[src/rtl/hall_input_filter_pkg.sv]
// Shared BLDC Hall sensor types: the 3-bit Hall code (bit0=A, bit1=B, bit2=C)
// and the forward/backward adjacency of the six valid commutation states.
package hall_input_filter_pkg;

  typedef enum logic [2:0] {
    HALL_000 = 3'b000,  // invalid: all sensors low
    HALL_001 = 3'b001,
    HALL_010 = 3'b010,
    HALL_011 = 3'b011,
    HALL_100 = 3'b100,
    HALL_101 = 3'b101,
    HALL_110 = 3'b110,
    HALL_111 = 3'b111   // invalid: all sensors high
  } hall_states_t;

  // True for the six codes a healthy sensor set can produce.
  function automatic logic is_valid(hall_states_t s);
    return (s != HALL_000) && (s != HALL_111);
  endfunction

  // Forward rotation: 101 -> 001 -> 011 -> 010 -> 110 -> 100 -> 101.
  // Invalid codes map to themselves so they are never anyone's neighbour.
  function automatic hall_states_t next(hall_states_t s);
    case (s)
      HALL_101: return HALL_001;
      HALL_001: return HALL_011;
      HALL_011: return HALL_010;
      HALL_010: return HALL_110;
      HALL_110: return HALL_100;
      HALL_100: return HALL_101;
      default:  return s;
    endcase
  endfunction

  // Backward rotation, the inverse of next().
  function automatic hall_states_t prev(hall_states_t s);
    case (s)
      HALL_001: return HALL_101;
      HALL_011: return HALL_001;
      HALL_010: return HALL_011;
      HALL_110: return HALL_010;
      HALL_100: return HALL_110;
      HALL_101: return HALL_100;
      default:  return s;
    endcase
  endfunction

endpackage

[src/rtl/bit_synchronizer.sv]
// Two-stage synchroniser for a bus of independent asynchronous bits.
module bit_synchronizer #(
  parameter int width = 1
) (
  input  logic             sys_clk,
  input  logic             reset_n,
  input  logic [width-1:0] d,
  output logic [width-1:0] q
);

  logic [width-1:0] meta;

  // Shift each raw bit through two flops to resolve metastability.
  always_ff @(posedge sys_clk or negedge reset_n) begin
    if (!reset_n) begin
      meta <= '0;
      q    <= '0;
    end else begin
      // NOTE: non-blocking so both stages sample old values; blocking here
      // would collapse the chain into a single flop.
      meta <= d;
      q    <= meta;
    end
  end

endmodule

[src/rtl/hall_input_filter.sv]
// Hall sensor input conditioning: synchronise, debounce, classify each stable
// code as valid/invalid, flag non-adjacent jumps and persistent invalid codes.
module hall_input_filter
  import hall_input_filter_pkg::*;
#(
  parameter int clk_freq_hz        = 27_000_000,
  parameter int filter_cycles      = 27,
  parameter int invalid_timeout_ms = 10,
  parameter int skip_count_width   = 8
) (
  input  logic                        sys_clk,
  input  logic                        reset_n,
  input  logic [2:0]                  hall_raw,
  output hall_states_t                hall_values,
  output logic                        hall_valid,
  output logic                        hall_changed,
  output logic                        skip_error,
  output logic [skip_count_width-1:0] skip_count,
  output logic                        hall_fault
);

  localparam int invalid_timeout_raw   = clk_freq_hz / 1000 * invalid_timeout_ms;
  localparam int invalid_timeout_ticks = (invalid_timeout_raw < 1) ? 1 : invalid_timeout_raw;
  localparam int filt_w                = $clog2(filter_cycles + 1);
  localparam int tmr_w                 = $clog2(invalid_timeout_ticks + 1);

  localparam logic [filt_w-1:0] filt_max     = filt_w'(filter_cycles);
  localparam logic [tmr_w-1:0]  timeout_last = tmr_w'(invalid_timeout_ticks - 1);

  logic [2:0]        hall_sync;
  hall_states_t      sync_code;
  hall_states_t      candidate;
  logic [filt_w-1:0] stable_cnt;
  logic              accept;
  logic              accept_valid;
  logic              accept_invalid;
  logic              code_new;
  logic              code_skip;
  logic              timer_active;
  logic [tmr_w-1:0]  invalid_timer;

  bit_synchronizer #(
    .width (3)
  ) u_sync (
    .sys_clk (sys_clk),
    .reset_n (reset_n),
    .d       (hall_raw),
    .q       (hall_sync)
  );

  assign sync_code = hall_states_t'(hall_sync);

  // Accept exactly once: on the edge where the counter steps onto filter_cycles.
  assign accept = (sync_code == candidate) && (stable_cnt == filt_max - 1'b1);

  // Track the candidate code and how long it has been stable.
  always_ff @(posedge sys_clk or negedge reset_n) begin
    if (!reset_n) begin
      candidate  <= HALL_000;
      stable_cnt <= '0;
    end else if (sync_code != candidate) begin
      candidate  <= sync_code;
      stable_cnt <= '0;
    end else if (stable_cnt != filt_max) begin
      stable_cnt <= stable_cnt + 1'b1;
    end
  end

  // Classify the accepted code against the currently published one.
  always_comb begin
    // NOTE: every output gets a default before any branch so no latch is inferred.
    accept_valid   = 1'b0;
    accept_invalid = 1'b0;
    code_new       = 1'b0;
    code_skip      = 1'b0;
    if (accept) begin
      if (is_valid(candidate)) begin
        accept_valid = 1'b1;
        code_new     = (candidate != hall_values);
        code_skip    = hall_valid && code_new &&
                       (candidate != next(hall_values)) &&
                       (candidate != prev(hall_values));
      end else begin
        accept_invalid = 1'b1;
      end
    end
  end

  // Publish new valid codes and raise the change/skip pulses.
  always_ff @(posedge sys_clk or negedge reset_n) begin
    if (!reset_n) begin
      hall_values  <= HALL_000;
      hall_valid   <= 1'b0;
      hall_changed <= 1'b0;
      skip_error   <= 1'b0;
      skip_count   <= '0;
    end else begin
      hall_changed <= 1'b0;
      skip_error   <= 1'b0;
      if (accept_valid && code_new) begin
        hall_values  <= candidate;
        hall_valid   <= 1'b1;
        hall_changed <= 1'b1;
        if (code_skip) begin
          skip_error <= 1'b1;
          if (skip_count != '1) begin
            skip_count <= skip_count + 1'b1;
          end
        end
      end
    end
  end

  // Time how long an accepted invalid code persists; any valid code clears it.
  always_ff @(posedge sys_clk or negedge reset_n) begin
    if (!reset_n) begin
      timer_active  <= 1'b0;
      invalid_timer <= '0;
      hall_fault    <= 1'b0;
    end else if (accept_valid) begin
      timer_active  <= 1'b0;
      invalid_timer <= '0;
      hall_fault    <= 1'b0;
    end else if (accept_invalid && !timer_active) begin
      timer_active  <= 1'b1;
      invalid_timer <= '0;
    end else if (timer_active && !hall_fault) begin
      if (invalid_timer == timeout_last) begin
        hall_fault <= 1'b1;
      end else begin
        invalid_timer <= invalid_timer + 1'b1;
      end
    end
  end

endmodule

[config.mk]
export PLATFORM = ihp-sg13g2
export DESIGN_NAME = hall_input_filter
export DESIGN_NICKNAME = d
export VERILOG_FILES = /design/src/rtl/hall_input_filter_pkg.sv /design/src/rtl/bit_synchronizer.sv /design/src/rtl/hall_input_filter.sv
export SDC_FILE = /design/constraint.sdc
export NUM_CORES = 1
export LEC_CHECK = 0
export BUFFER_PORTS_ARGS = -buffer_cell sg13g2_buf_2
export CAP_MARGIN = 10
export CORE_UTILIZATION = 61
export CTS_CLUSTER_DIAMETER = 80
export DETAILED_ROUTE_END_ITERATION = 7
export PLACE_DENSITY = 0.89
export SLEW_MARGIN = 10
export SYNTH_ARGS = -nofsm -noshare
export SYNTH_HDL_FRONTEND = slang
export SYNTH_HIERARCHICAL = 1
export SYNTH_SLANG_ARGS = --single-unit
[constraint.sdc]
create_clock -name sys_clk -period 2.7 [get_ports sys_clk]
set_clock_uncertainty 0.2 [all_clocks]
set_input_delay 0.54 -clock sys_clk [delete_from_list [all_inputs] [get_ports sys_clk]]
set_output_delay 0.54 -clock sys_clk [all_outputs]
set_load 0.05 [all_outputs]
==> metrics.md, run 1 <==
| Metric | Value |
|---|---|
| Synth unique cells | `34` |
| Min-delay src | `u_sync/meta[0]` |
| Post-CTS Setup Repair Bufs | `0` |
| Top Metal Used | `Metal5` |
| Ports | `20` |
| Post-synth top flop | `dfrbpq_1` |
| Syn Area/Cell | `18.7 um^2` |
| Clock Latency Late Sink | `0.23 ns` |
| Post-CTS sizing | `0` |
| End of the critical path | `invalid_timer[18]` |
| Wl on Metal2 | `3580 um` |
| Clk slew on worst S/H paths | `0.05 ns` |
| Crit path launch type | `register` |
| CTS max path bufs | `2` |
| Register area share after synthesis | `0.553` |
| P&R area growth vs syn | `7.14%` |
| Synth Net Count | `237` |
| Routed wire length | `6310 um` |
| Reg2reg path depth | `6` |
| Fin Setup TNS | `0 ns` |
| Worst-Margin Slew | `0.539 ns` |
| Die area | `14,300 um^2` |
| Max-fanout violation count | `0` |
| CTS tree | `built` |
| CP Max Fanout | `7` |
| Core ar. | `6670 um^2` |
| Synth area leader | `dfrbpq_1` |
| Vias in the first global route | `1,675` |
| First-pass DRT Iterations | `4` |
| FF+latch count, synth | `49` |
| Share of cells above drive strength 1 | `0.133` |
| Pin count of the biggest net entering global routing | `9` |
| Cell leakage power | `0.148 uW` |
| Area share of the largest cell type after synthesis | `0.553` |
| Crit path capture type | `register` |
| Hold_buf cts | `1` |
| Setup violators final | `0` |
| Critical Path RT | `2.62 ns` |
| Syn Std Cell Area | `4340 um^2` |
| Routed wl Metal4 | `78 um` |
| GRT overflow | `0` |
| WP data arrival | `1.86 ns` |
| Layout Nets | `271` |
| Die Span Y | `119 um` |
| Cell count after synthesis | `232` |
| # DRC | `0` |
| Antenna violations before repair | `0` |
| FMAX | `515 MHz` |
| Hold Slack | `0.000144 ns` |
| P per Cell Area | `280 nW/um^2` |
| Critical path class | `reg -> reg` |
| Crit path launch | `invalid_timer[0]` |
| Hold Crit Class | `reg -> reg` |
| Tapcells | `0` |
| Leading cell types by total area after synthesis | `dfrbpq_1 55%, xnor2_1 8.7%, nor2_1 5.3%, nand4_1 3.0%, xor2_1 2.7%` |
| Period minus WS final | `1.94 ns` |
| Metal3 Routed Length | `2640 um` |
| CTS Buf Count | `9` |
| VDD IR-drop max | `3.78 mV` |
| Total of max-cap violations | `0` |
| Clk root buf | `buf_4` |
| Final period utilization | `0.720` |
| Vias | `1,680` |
| GP Congestion | `0.455` |
| DR vias/cell | `6.20` |
| Design Power | `1300 uW` |
| DRT iter0 DRCs | `52` |
| CTS H-tree lvls | `3` |
| Gr usage total | `0.0658` |
| Reg-to-reg critical path endpoint | `invalid_timer[18]` |
| Reg2Reg Setup Slack | `0.76 ns` |
| Antenna Cells | `0` |
| Status | `completed` |
| Synth warn | `4` |
| Hold Vio Cnt, Final | `0` |
| Num rows | `21` |
| Starting Density | `0.651` |
| ANT nets after route | `0` |
| Relative slew slack | `0.785` |
| First-pass GRT wire length | `10,400 um` |
| Die W | `119 um` |
| Hpwl dp | `4580 um` |
| DR WL/cell | `23.3 um` |
| RR Startpoint | `invalid_timer[0]` |
| Final Slew Violations | `0` |
| # port buffers | `19` |
| Unrepaired setup endpoints after global routing | `no` |
| Sink Count | `49` |
==> metal layers <==
| metal | track usage | up-vias |
|---|---|---|
| Metal5 | 0 | - |
| Metal4 | 0 | 2 |
| Metal3 | 0.0944 | 20 |
| Metal2 | 0.179 | 762 |
| Metal1 | - | 896 |
==> cells in the mapped netlist (2+ instances only) <==
library cell,number
nor3_1,8
a21oi_1,8
and2_1,8
a22oi_1,2
or4_1,2
dfrbpq_1,49
nor2_1,32
buf_1,5
xnor2_1,26
mux2_2,2
nand2b_1,3
nand4_1,12
buf_2,4
or2_2,2
nor4_1,7
nand3_1,10
xor2_1,8
o21ai_1,3
mux2_1,5
and3_1,2
nand2_1,9
inv_1,13
==> per-stage QoR <==
| stage | worst slack [ns] | instance area [um^2] | cells | utilization |
|---|---|---|---|---|
| after global routing | 0.601 | 4650 | 271 | 0.698 |
| after CTS | 0.805 | 4650 | 271 | 0.698 |
| after global placement | 0.939 | 4470 | 254 | 0.670 |
| after detailed placement | 0.817 | 4470 | 254 | 0.670 |
| final | 0.757 | 4650 | 271 | 0.698 |
| after floorplan | 1.07 | 4340 | 232 | - |
==> report_power, final <==
group	switching [uW]	internal [uW]
sequential	3.60	981
combinational	19.5	10.1
clock	159	131
total	182	1120
==> worst min path at each step <==
stage,slack [ns],depth (start not counted),end
floorplan,-0.02,0,u_sync/q[0]
detailed placement,-0.02,0,u_sync/q[1]
global placement,-0.02,0,u_sync/q[2]
global route,0.01,0,u_sync/q[0]
finish,0.0001,0,u_sync/q[0]
CTS,0.0001,0,u_sync/q[0]
==> state kept, by name (all words and copies together) (netlist names) <==
| name | cells |
|---|---|
| timer_active | 1 |
| hall_fault | 1 |
| hall_valid | 1 |
| u_sync/meta | 3 |
| stable_cnt | 5 |
| u_sync/q | 3 |
| candidate | 3 |
| hall_values | 3 |
| invalid_timer | 19 |
| hall_changed | 1 |
| skip_count | 8 |
| skip_error | 1 |
==> layout make-up <==
| type | instances | area [um^2] |
|---|---|---|
| Clock buffer | 9 | 131 |
| Clock inverter | 7 | 38.1 |
| Fill cell | 309 | 2010 |
| Inverter | 13 | 70.8 |
| Multi-Input combinational cell | 158 | 1720 |
| Sequential cell | 49 | 2400 |
| Timing Repair Buffer | 35 | 298 |
==> placed cells by master (no fill, tap or decap), drive strengths merged <==
master and count:
inv 20, nand2 9, nand3b 1, and4 1
a22oi 2, nor3 9, or2 3, or4 3
xor2 8, dfrbpq 49, nor2 32, o21ai 3
mux2 7, nand4 12, dlygate4sd3 1, nand3 10
or3 1, nor2b 1, a21oi 9, nand2b 3
xnor2 26, and2 8, and3 2, buf 43
nor4 8
==> cells by family after synthesis <==
group / share of synthesized area
flip-flops: 0.553
AND/OR/NAND/NOR: 0.220
AO/OA/AOI/OAI: 0.0313
buffers and inverters: 0.0522
XOR/XNOR: 0.114
multiplexers: 0.0301
==> critical path, cell delays in order (launching register included) <==
cell and delay, ns:
dfrbpq_1 0.22, nand4_1 0.24, nor4_1 0.41, nand3_1 0.37
nor4_1 0.20, xnor2_1 0.14, nor2_1 0.05
Power figures use the tool's default switching activity.
==> run 2: changes to the inputs <==
Settings changed: CORE_UTILIZATION 61 to 53, PLACE_DENSITY 0.89 to 0.82.
Clock period 2.7 ns to 1.6 ns, I/O delays scaled along.
==> run 2 against run 1 <==
  * Worst hold slack improved by 0.00089 ns
  * Final area increased by 4.6%
  * Sequential share of layout area decreased by 2.1 points
  * Final cell count increased by 6.3%
  * Utilization decreased by 7.8 points
  * Fmax increased by 30%
  * Setup slack got worse by 0.65 ns
  * Global-route usage decreased by 0.76 points
  * Register-to-register slack got worse by 0.65 ns
  * Count of clock-buffer cells in the layout unchanged
==> metrics.md, run 2 (same netlist as run 1, synthesis figures left out) <==
| Metric | Value |
|---|---|
| DR vias/cell | `5.95` |
| Routed wl Metal4 | `176 um` |
| Hpwl dp | `4420 um` |
| Share of cells above drive strength 1 | `0.181` |
| Register area | `2410 um^2` |
| Non-Filler Instances | `288` |
| Hold Vio Cnt, Final | `0` |
| Vias | `1,713` |
| CTS max path bufs | `2` |
| Commonest non-fill, non-tap cell in the layout | `dfrbpq_1` |
| Clock Latency Late Sink | `0.24 ns` |
| CTS tree | `built` |
| Die area | `15,800 um^2` |
| Final Slew Violations | `0` |
| Max-fanout violation count | `0` |
| WP data arrival | `1.41 ns` |
| Starting Density | `0.554` |
| Cell leakage power | `0.215 uW` |
| Status | `completed` |
| Core ar. | `7850 um^2` |
| Finished Cell Area | `4870 um^2` |
| DR WL/cell | `21.6 um` |
| Crit path launch type | `register` |
| Vias in the first global route | `1,744` |
| Layout fillers | `371` |
| Total of max-cap violations | `0` |
| GP Congestion | `0.462` |
| Num rows | `23` |
| First-pass DRT Iterations | `4` |
| Die W | `126 um` |
| Max reg flops | `19` |
| ANT nets after route | `0` |
| Ports | `20` |
| Final period utilization | `0.935` |
| Period minus WS final | `1.50 ns` |
| # DRC | `0` |
| Top flop regs | `invalid_timer: 19 flops, skip_count: 8 flops, stable_cnt: 5 flops` |
| Post-DP Area | `4570 um^2` |
| Critical Path RT | `1.52 ns` |
| Setup violators final | `0` |
| Relative slew slack | `0.889` |
| GRT overflow | `0` |
| Util after Layout | `0.620` |
| CP Max Fanout | `6` |
| Hold Crit Class | `reg -> reg` |
| Routed wire length | `6220 um` |
| Gr usage total | `0.0582` |
| FMAX | `668 MHz` |
| Critical path class | `reg -> reg` |
| Layout Nets | `288` |
| Metal3 Routed Length | `2550 um` |
| Clk root buf | `buf_4` |
| Die Span Y | `126 um` |
| # port buffers | `19` |
| CTS Buf Count | `9` |
| P per Cell Area | `455 nW/um^2` |
| Most frequent cells in the layout | `46 x dfrbpq_1, 32 x nor2_1, 29 x buf_2` |
| Worst-Margin Slew | `0.277 ns` |
| First-pass GRT wire length | `10,400 um` |
| Pin count of the biggest net entering global routing | `9` |
| Antenna violations before repair | `0` |
| Tapcells | `0` |
| P&R area growth vs syn | `12.0%` |
| Antenna Cells | `0` |
| VDD IR-drop max | `3.37 mV` |
| Multi-input combinational cell area | `1740 um^2` |
| Sink Count | `49` |
| Crit path capture type | `register` |
| Wl on Metal2 | `3490 um` |
| CTS H-tree lvls | `3` |
| Largest reg by FF count | `invalid_timer` |
| Clk slew on worst S/H paths | `0.05 ns` |
| DP Cell Count | `264` |
| DRT iter0 DRCs | `121` |
-- run 2: worst max-delay path: stages, from the launching register on --
cell      delay (ns)
dfrbpq_1        0.26
xnor2_1         0.13
nand3_1         0.16
nor4_2          0.19
and3_1          0.19
nand4_1         0.15
xnor2_1         0.11
-- run 2: layout make-up --
class	instances	area share
repair buffers	52	0.0992
clock buffers	9	0.0268
flip-flops and latches	49	0.494
multi-input cells	158	0.357
inverters	13	0.0145
clock inverters	7	0.00783
-- run 2: routing by layer --
metal   track usage  share of wire
Metal2        0.163           0.56
Metal3       0.0801           0.41
Metal4            0          0.028
Metal5            0              0
-- run 2: where the power goes --
part / internal (uW) / switching [uW]
clock network: 221 / 277
registers: 1660 / 7.65
logic: 24.5 / 31.0
total: 1900 / 315
-- run 2: timing repair --
action                                  4_1_cts  5_1_grt
hold buffers                                  4        0
gates resized for setup                       0        6
endpoints found under the setup margin        0       17
setup buffers                                 0        4
endpoints found under the hold margin         4        0
-- run 2: metrics by stage --
step	hold WS (ns)	worst slack [ns]	power [uW]	TNS, ns
floorplan	-0.0164	0.0369	1720	0
global placement	-0.0158	0.121	1730	0
detailed placement	-0.0158	0.0770	1740	0
CTS	0.00218	0.0525	2230	0
global route	0.00370	-0.0333	2290	-0.0718
finish	0.00104	0.104	2220	0
-- run 2: final timing paths --
check	depth (start not counted)	slack (ns)	end	start
max in group asynchronous	3	0.72	skip_count[1]	reset_n
hold reg to reg	0	0.001	u_sync/q[1]	u_sync/meta[1]
hold / removal	0	0.001	u_sync/q[1]	u_sync/meta[1]
min in group asynchronous	1	0.11	invalid_timer[13]	reset_n
setup / recovery	6	0.10	skip_count[3]	candidate[2]
setup reg to reg	6	0.10	skip_count[3]	candidate[2]
==> run 3: changes to the inputs <==
--- a/config.mk
+++ b/config.mk
@@ -11,5 +11,6 @@
 export CTS_CLUSTER_DIAMETER = 80
 export DETAILED_ROUTE_END_ITERATION = 7
-export PLACE_DENSITY = 0.82
+export MAX_ROUTING_LAYER = Metal4
+export PLACE_DENSITY_LB_ADDON = 0.08
 export SLEW_MARGIN = 10
 export SYNTH_ARGS = -nofsm -noshare
--- a/constraint.sdc
+++ b/constraint.sdc
@@ -3,3 +3,3 @@
 set_input_delay 0.32 -clock sys_clk [delete_from_list [all_inputs] [get_ports sys_clk]]
 set_output_delay 0.32 -clock sys_clk [all_outputs]
-set_load 0.05 [all_outputs]
+set_load 0.005 [all_outputs]
==> run 3 against run 2 <==
  * The flow now finishes with violations (negative hold slack)
  * Total power shrank 0.28%
  * First-iteration DRC count shrank 54%
  * Non-clock buffer count shrank 2
  * Routed wire length shrank 5.3%
  * Sequential share of layout area grew 0.13 points
  * Global-route usage grew 2.0 points
  * Critical path type unchanged
  * Critical endpoint is now invalid_timer[12]
  * Largest cell class unchanged
  * Largest power group unchanged
  * Highest routed layer unchanged
==> metrics.md, run 3 (same netlist as run 1, synthesis figures left out) <==
| Metric | Value |
|---|---|
| Period minus WS final | `1.50 ns` |
| Die Span Y | `126 um` |
| Register area | `2400 um^2` |
| Crit path capture type | `register` |
| WP data arrival | `1.42 ns` |
| Layout fillers | `392` |
| DR WL/cell | `20.6 um` |
| Final WS setup | `0.0981 ns` |
| Crit path launch | `invalid_timer[2]` |
| Die area | `15,800 um^2` |
| Gr usage total | `0.0779` |
| Hold Slack | `-0.000514 ns` |
| Hold Crit Class | `reg -> reg` |
| Largest reg by FF count | `invalid_timer` |
| Starting Density | `0.554` |
| Max reg flops | `19` |
| # DRC | `0` |
| ANT nets after route | `0` |
| CTS tree | `built` |
| Clk slew on worst S/H paths | `0.05 ns` |
| CTS H-tree lvls | `3` |
| GRT overflow | `0` |
| Critical Path RT | `1.52 ns` |
| Layout Nets | `286` |
| Total of max-cap violations | `0` |
| Clk root buf | `buf_4` |
| Num rows | `23` |
| Hold Vio Cnt, Final | `1` |
| Top flop regs | `invalid_timer: 19 flops, skip_count: 8 flops, stable_cnt: 5 flops` |
| Pin count of the biggest net entering global routing | `9` |
| Critical path class | `reg -> reg` |
| Failing checks | `negative hold slack` |
| Antenna Cells | `0` |
| Routed wire length | `5890 um` |
| Relative slew slack | `0.889` |
| Clock Latency Late Sink | `0.23 ns` |
| Worst-Margin Slew | `0.279 ns` |
| VDD IR-drop max | `5.74 mV` |
| Core ar. | `7850 um^2` |
| Min-delay src | `u_sync/meta[0]` |
| Sink Count | `49` |
| Status | `finished with violations` |
| Max-fanout violation count | `0` |
| Cell leakage power | `0.213 uW` |
| CTS max path bufs | `2` |
| CTS Buf Count | `9` |
| Final Slew Violations | `0` |
| Commonest non-fill, non-tap cell in the layout | `dfrbpq_1` |
| Multi-input combinational cell area | `1730 um^2` |
| Post-DP Area | `4570 um^2` |
| Ports | `20` |
| Vias in the first global route | `1,748` |
| # port buffers | `19` |
| Placement Setup Slack | `0.0641 ns` |
| Share of cells above drive strength 1 | `0.171` |
| Crit path launch type | `register` |
| DP Cell Count | `264` |
| Most frequent cells in the layout | `48 x dfrbpq_1, 32 x nor2_1, 29 x buf_2` |
| Antenna violations before repair | `0` |
| FMAX | `666 MHz` |
| Finished Cell Area | `4850 um^2` |
| Non-Filler Instances | `286` |
| GP Congestion | `0.574` |
| DR vias/cell | `5.70` |
| P&R area growth vs syn | `11.6%` |
| First-pass DRT Iterations | `4` |
| Tapcells | `0` |
| First-pass GRT wire length | `9840 um` |
| DRT iter0 DRCs | `56` |
| Setup violators final | `0` |
| Die W | `126 um` |
| Final period utilization | `0.939` |
| Hpwl dp | `4380 um` |
| CP Max Fanout | `3` |
| Vias | `1,631` |
| RR Startpoint | `invalid_timer[2]` |
| P per Cell Area | `456 nW/um^2` |
-- run 3: changes by cell type in the layout (fill, tap and decap cells not counted), sizes merged --
cell	delta
buf	-3
dlygate4sd3	+1
-- run 3: through the flow --
stage          power [uW]  TNS (ns)  utilization  hold WS (ns)
2_1_floorplan        1720         0            -       -0.0164
3_3_place_gp         1740         0        0.582       -0.0159
3_5_place_dp         1740         0        0.582       -0.0158
4_1_cts              2230         0        0.614       0.00180
5_1_grt              2280   -0.0120        0.618       0.00670
6_report             2210         0        0.618     -0.000514
-- run 3: final timing paths --
path	end	slack [ns]	cells past startpoint
hold / removal	u_sync/q[0]	-0.0005	0
hold reg to reg	u_sync/q[0]	-0.0005	0
max in group asynchronous	candidate[0]	0.77	2
setup reg to reg	invalid_timer[12]	0.1	7
min in group asynchronous	skip_count[4]	0.13	1
setup / recovery	invalid_timer[12]	0.1	7
-- run 3: what timing repair did --
action | in CTS | in global routing
setup buffers | 0 | 1
resized for setup | 0 | 7
hold buffers | 5 | 0
hold endpoints to repair | 5 | 0
setup endpoints to repair | 0 | 16
-- run 3: area by class of cell --
class,instances,area share
multi-input cells,158,0.356
repair buffers,50,0.0985
clock buffers,9,0.0270
inverters,13,0.0146
flip-flops and latches,49,0.496
clock inverters,7,0.00786
-- run 3: power breakdown --
part	internal, uW	switching [uW]
Sequential	1660	6.93
Clock	220	269
Combinational	25.6	31.9
Total	1900	308
-- run 3: metal layers --
layer | global-route usage | wire (um) | part of all wire | vias up
Metal1 | - | - | - | 922
Metal2 | 0.135 | 3110 | 0.53 | 701
Metal3 | 0.0937 | 2750 | 0.47 | 8
Metal4 | 0 | 23 | 0.0039 | 0
Metal5 | - | 0 | 0 | -
-- run 3: worst max-delay path, cell delays in order, from the launching register on --
cell and delay [ns]:
dfrbpq_1 0.22, nand4_1 0.20, nor4_2 0.20, buf_1 0.12, and2_1 0.13, nand4_1 0.14, xor2_1 0.12, nor2_1 0.05
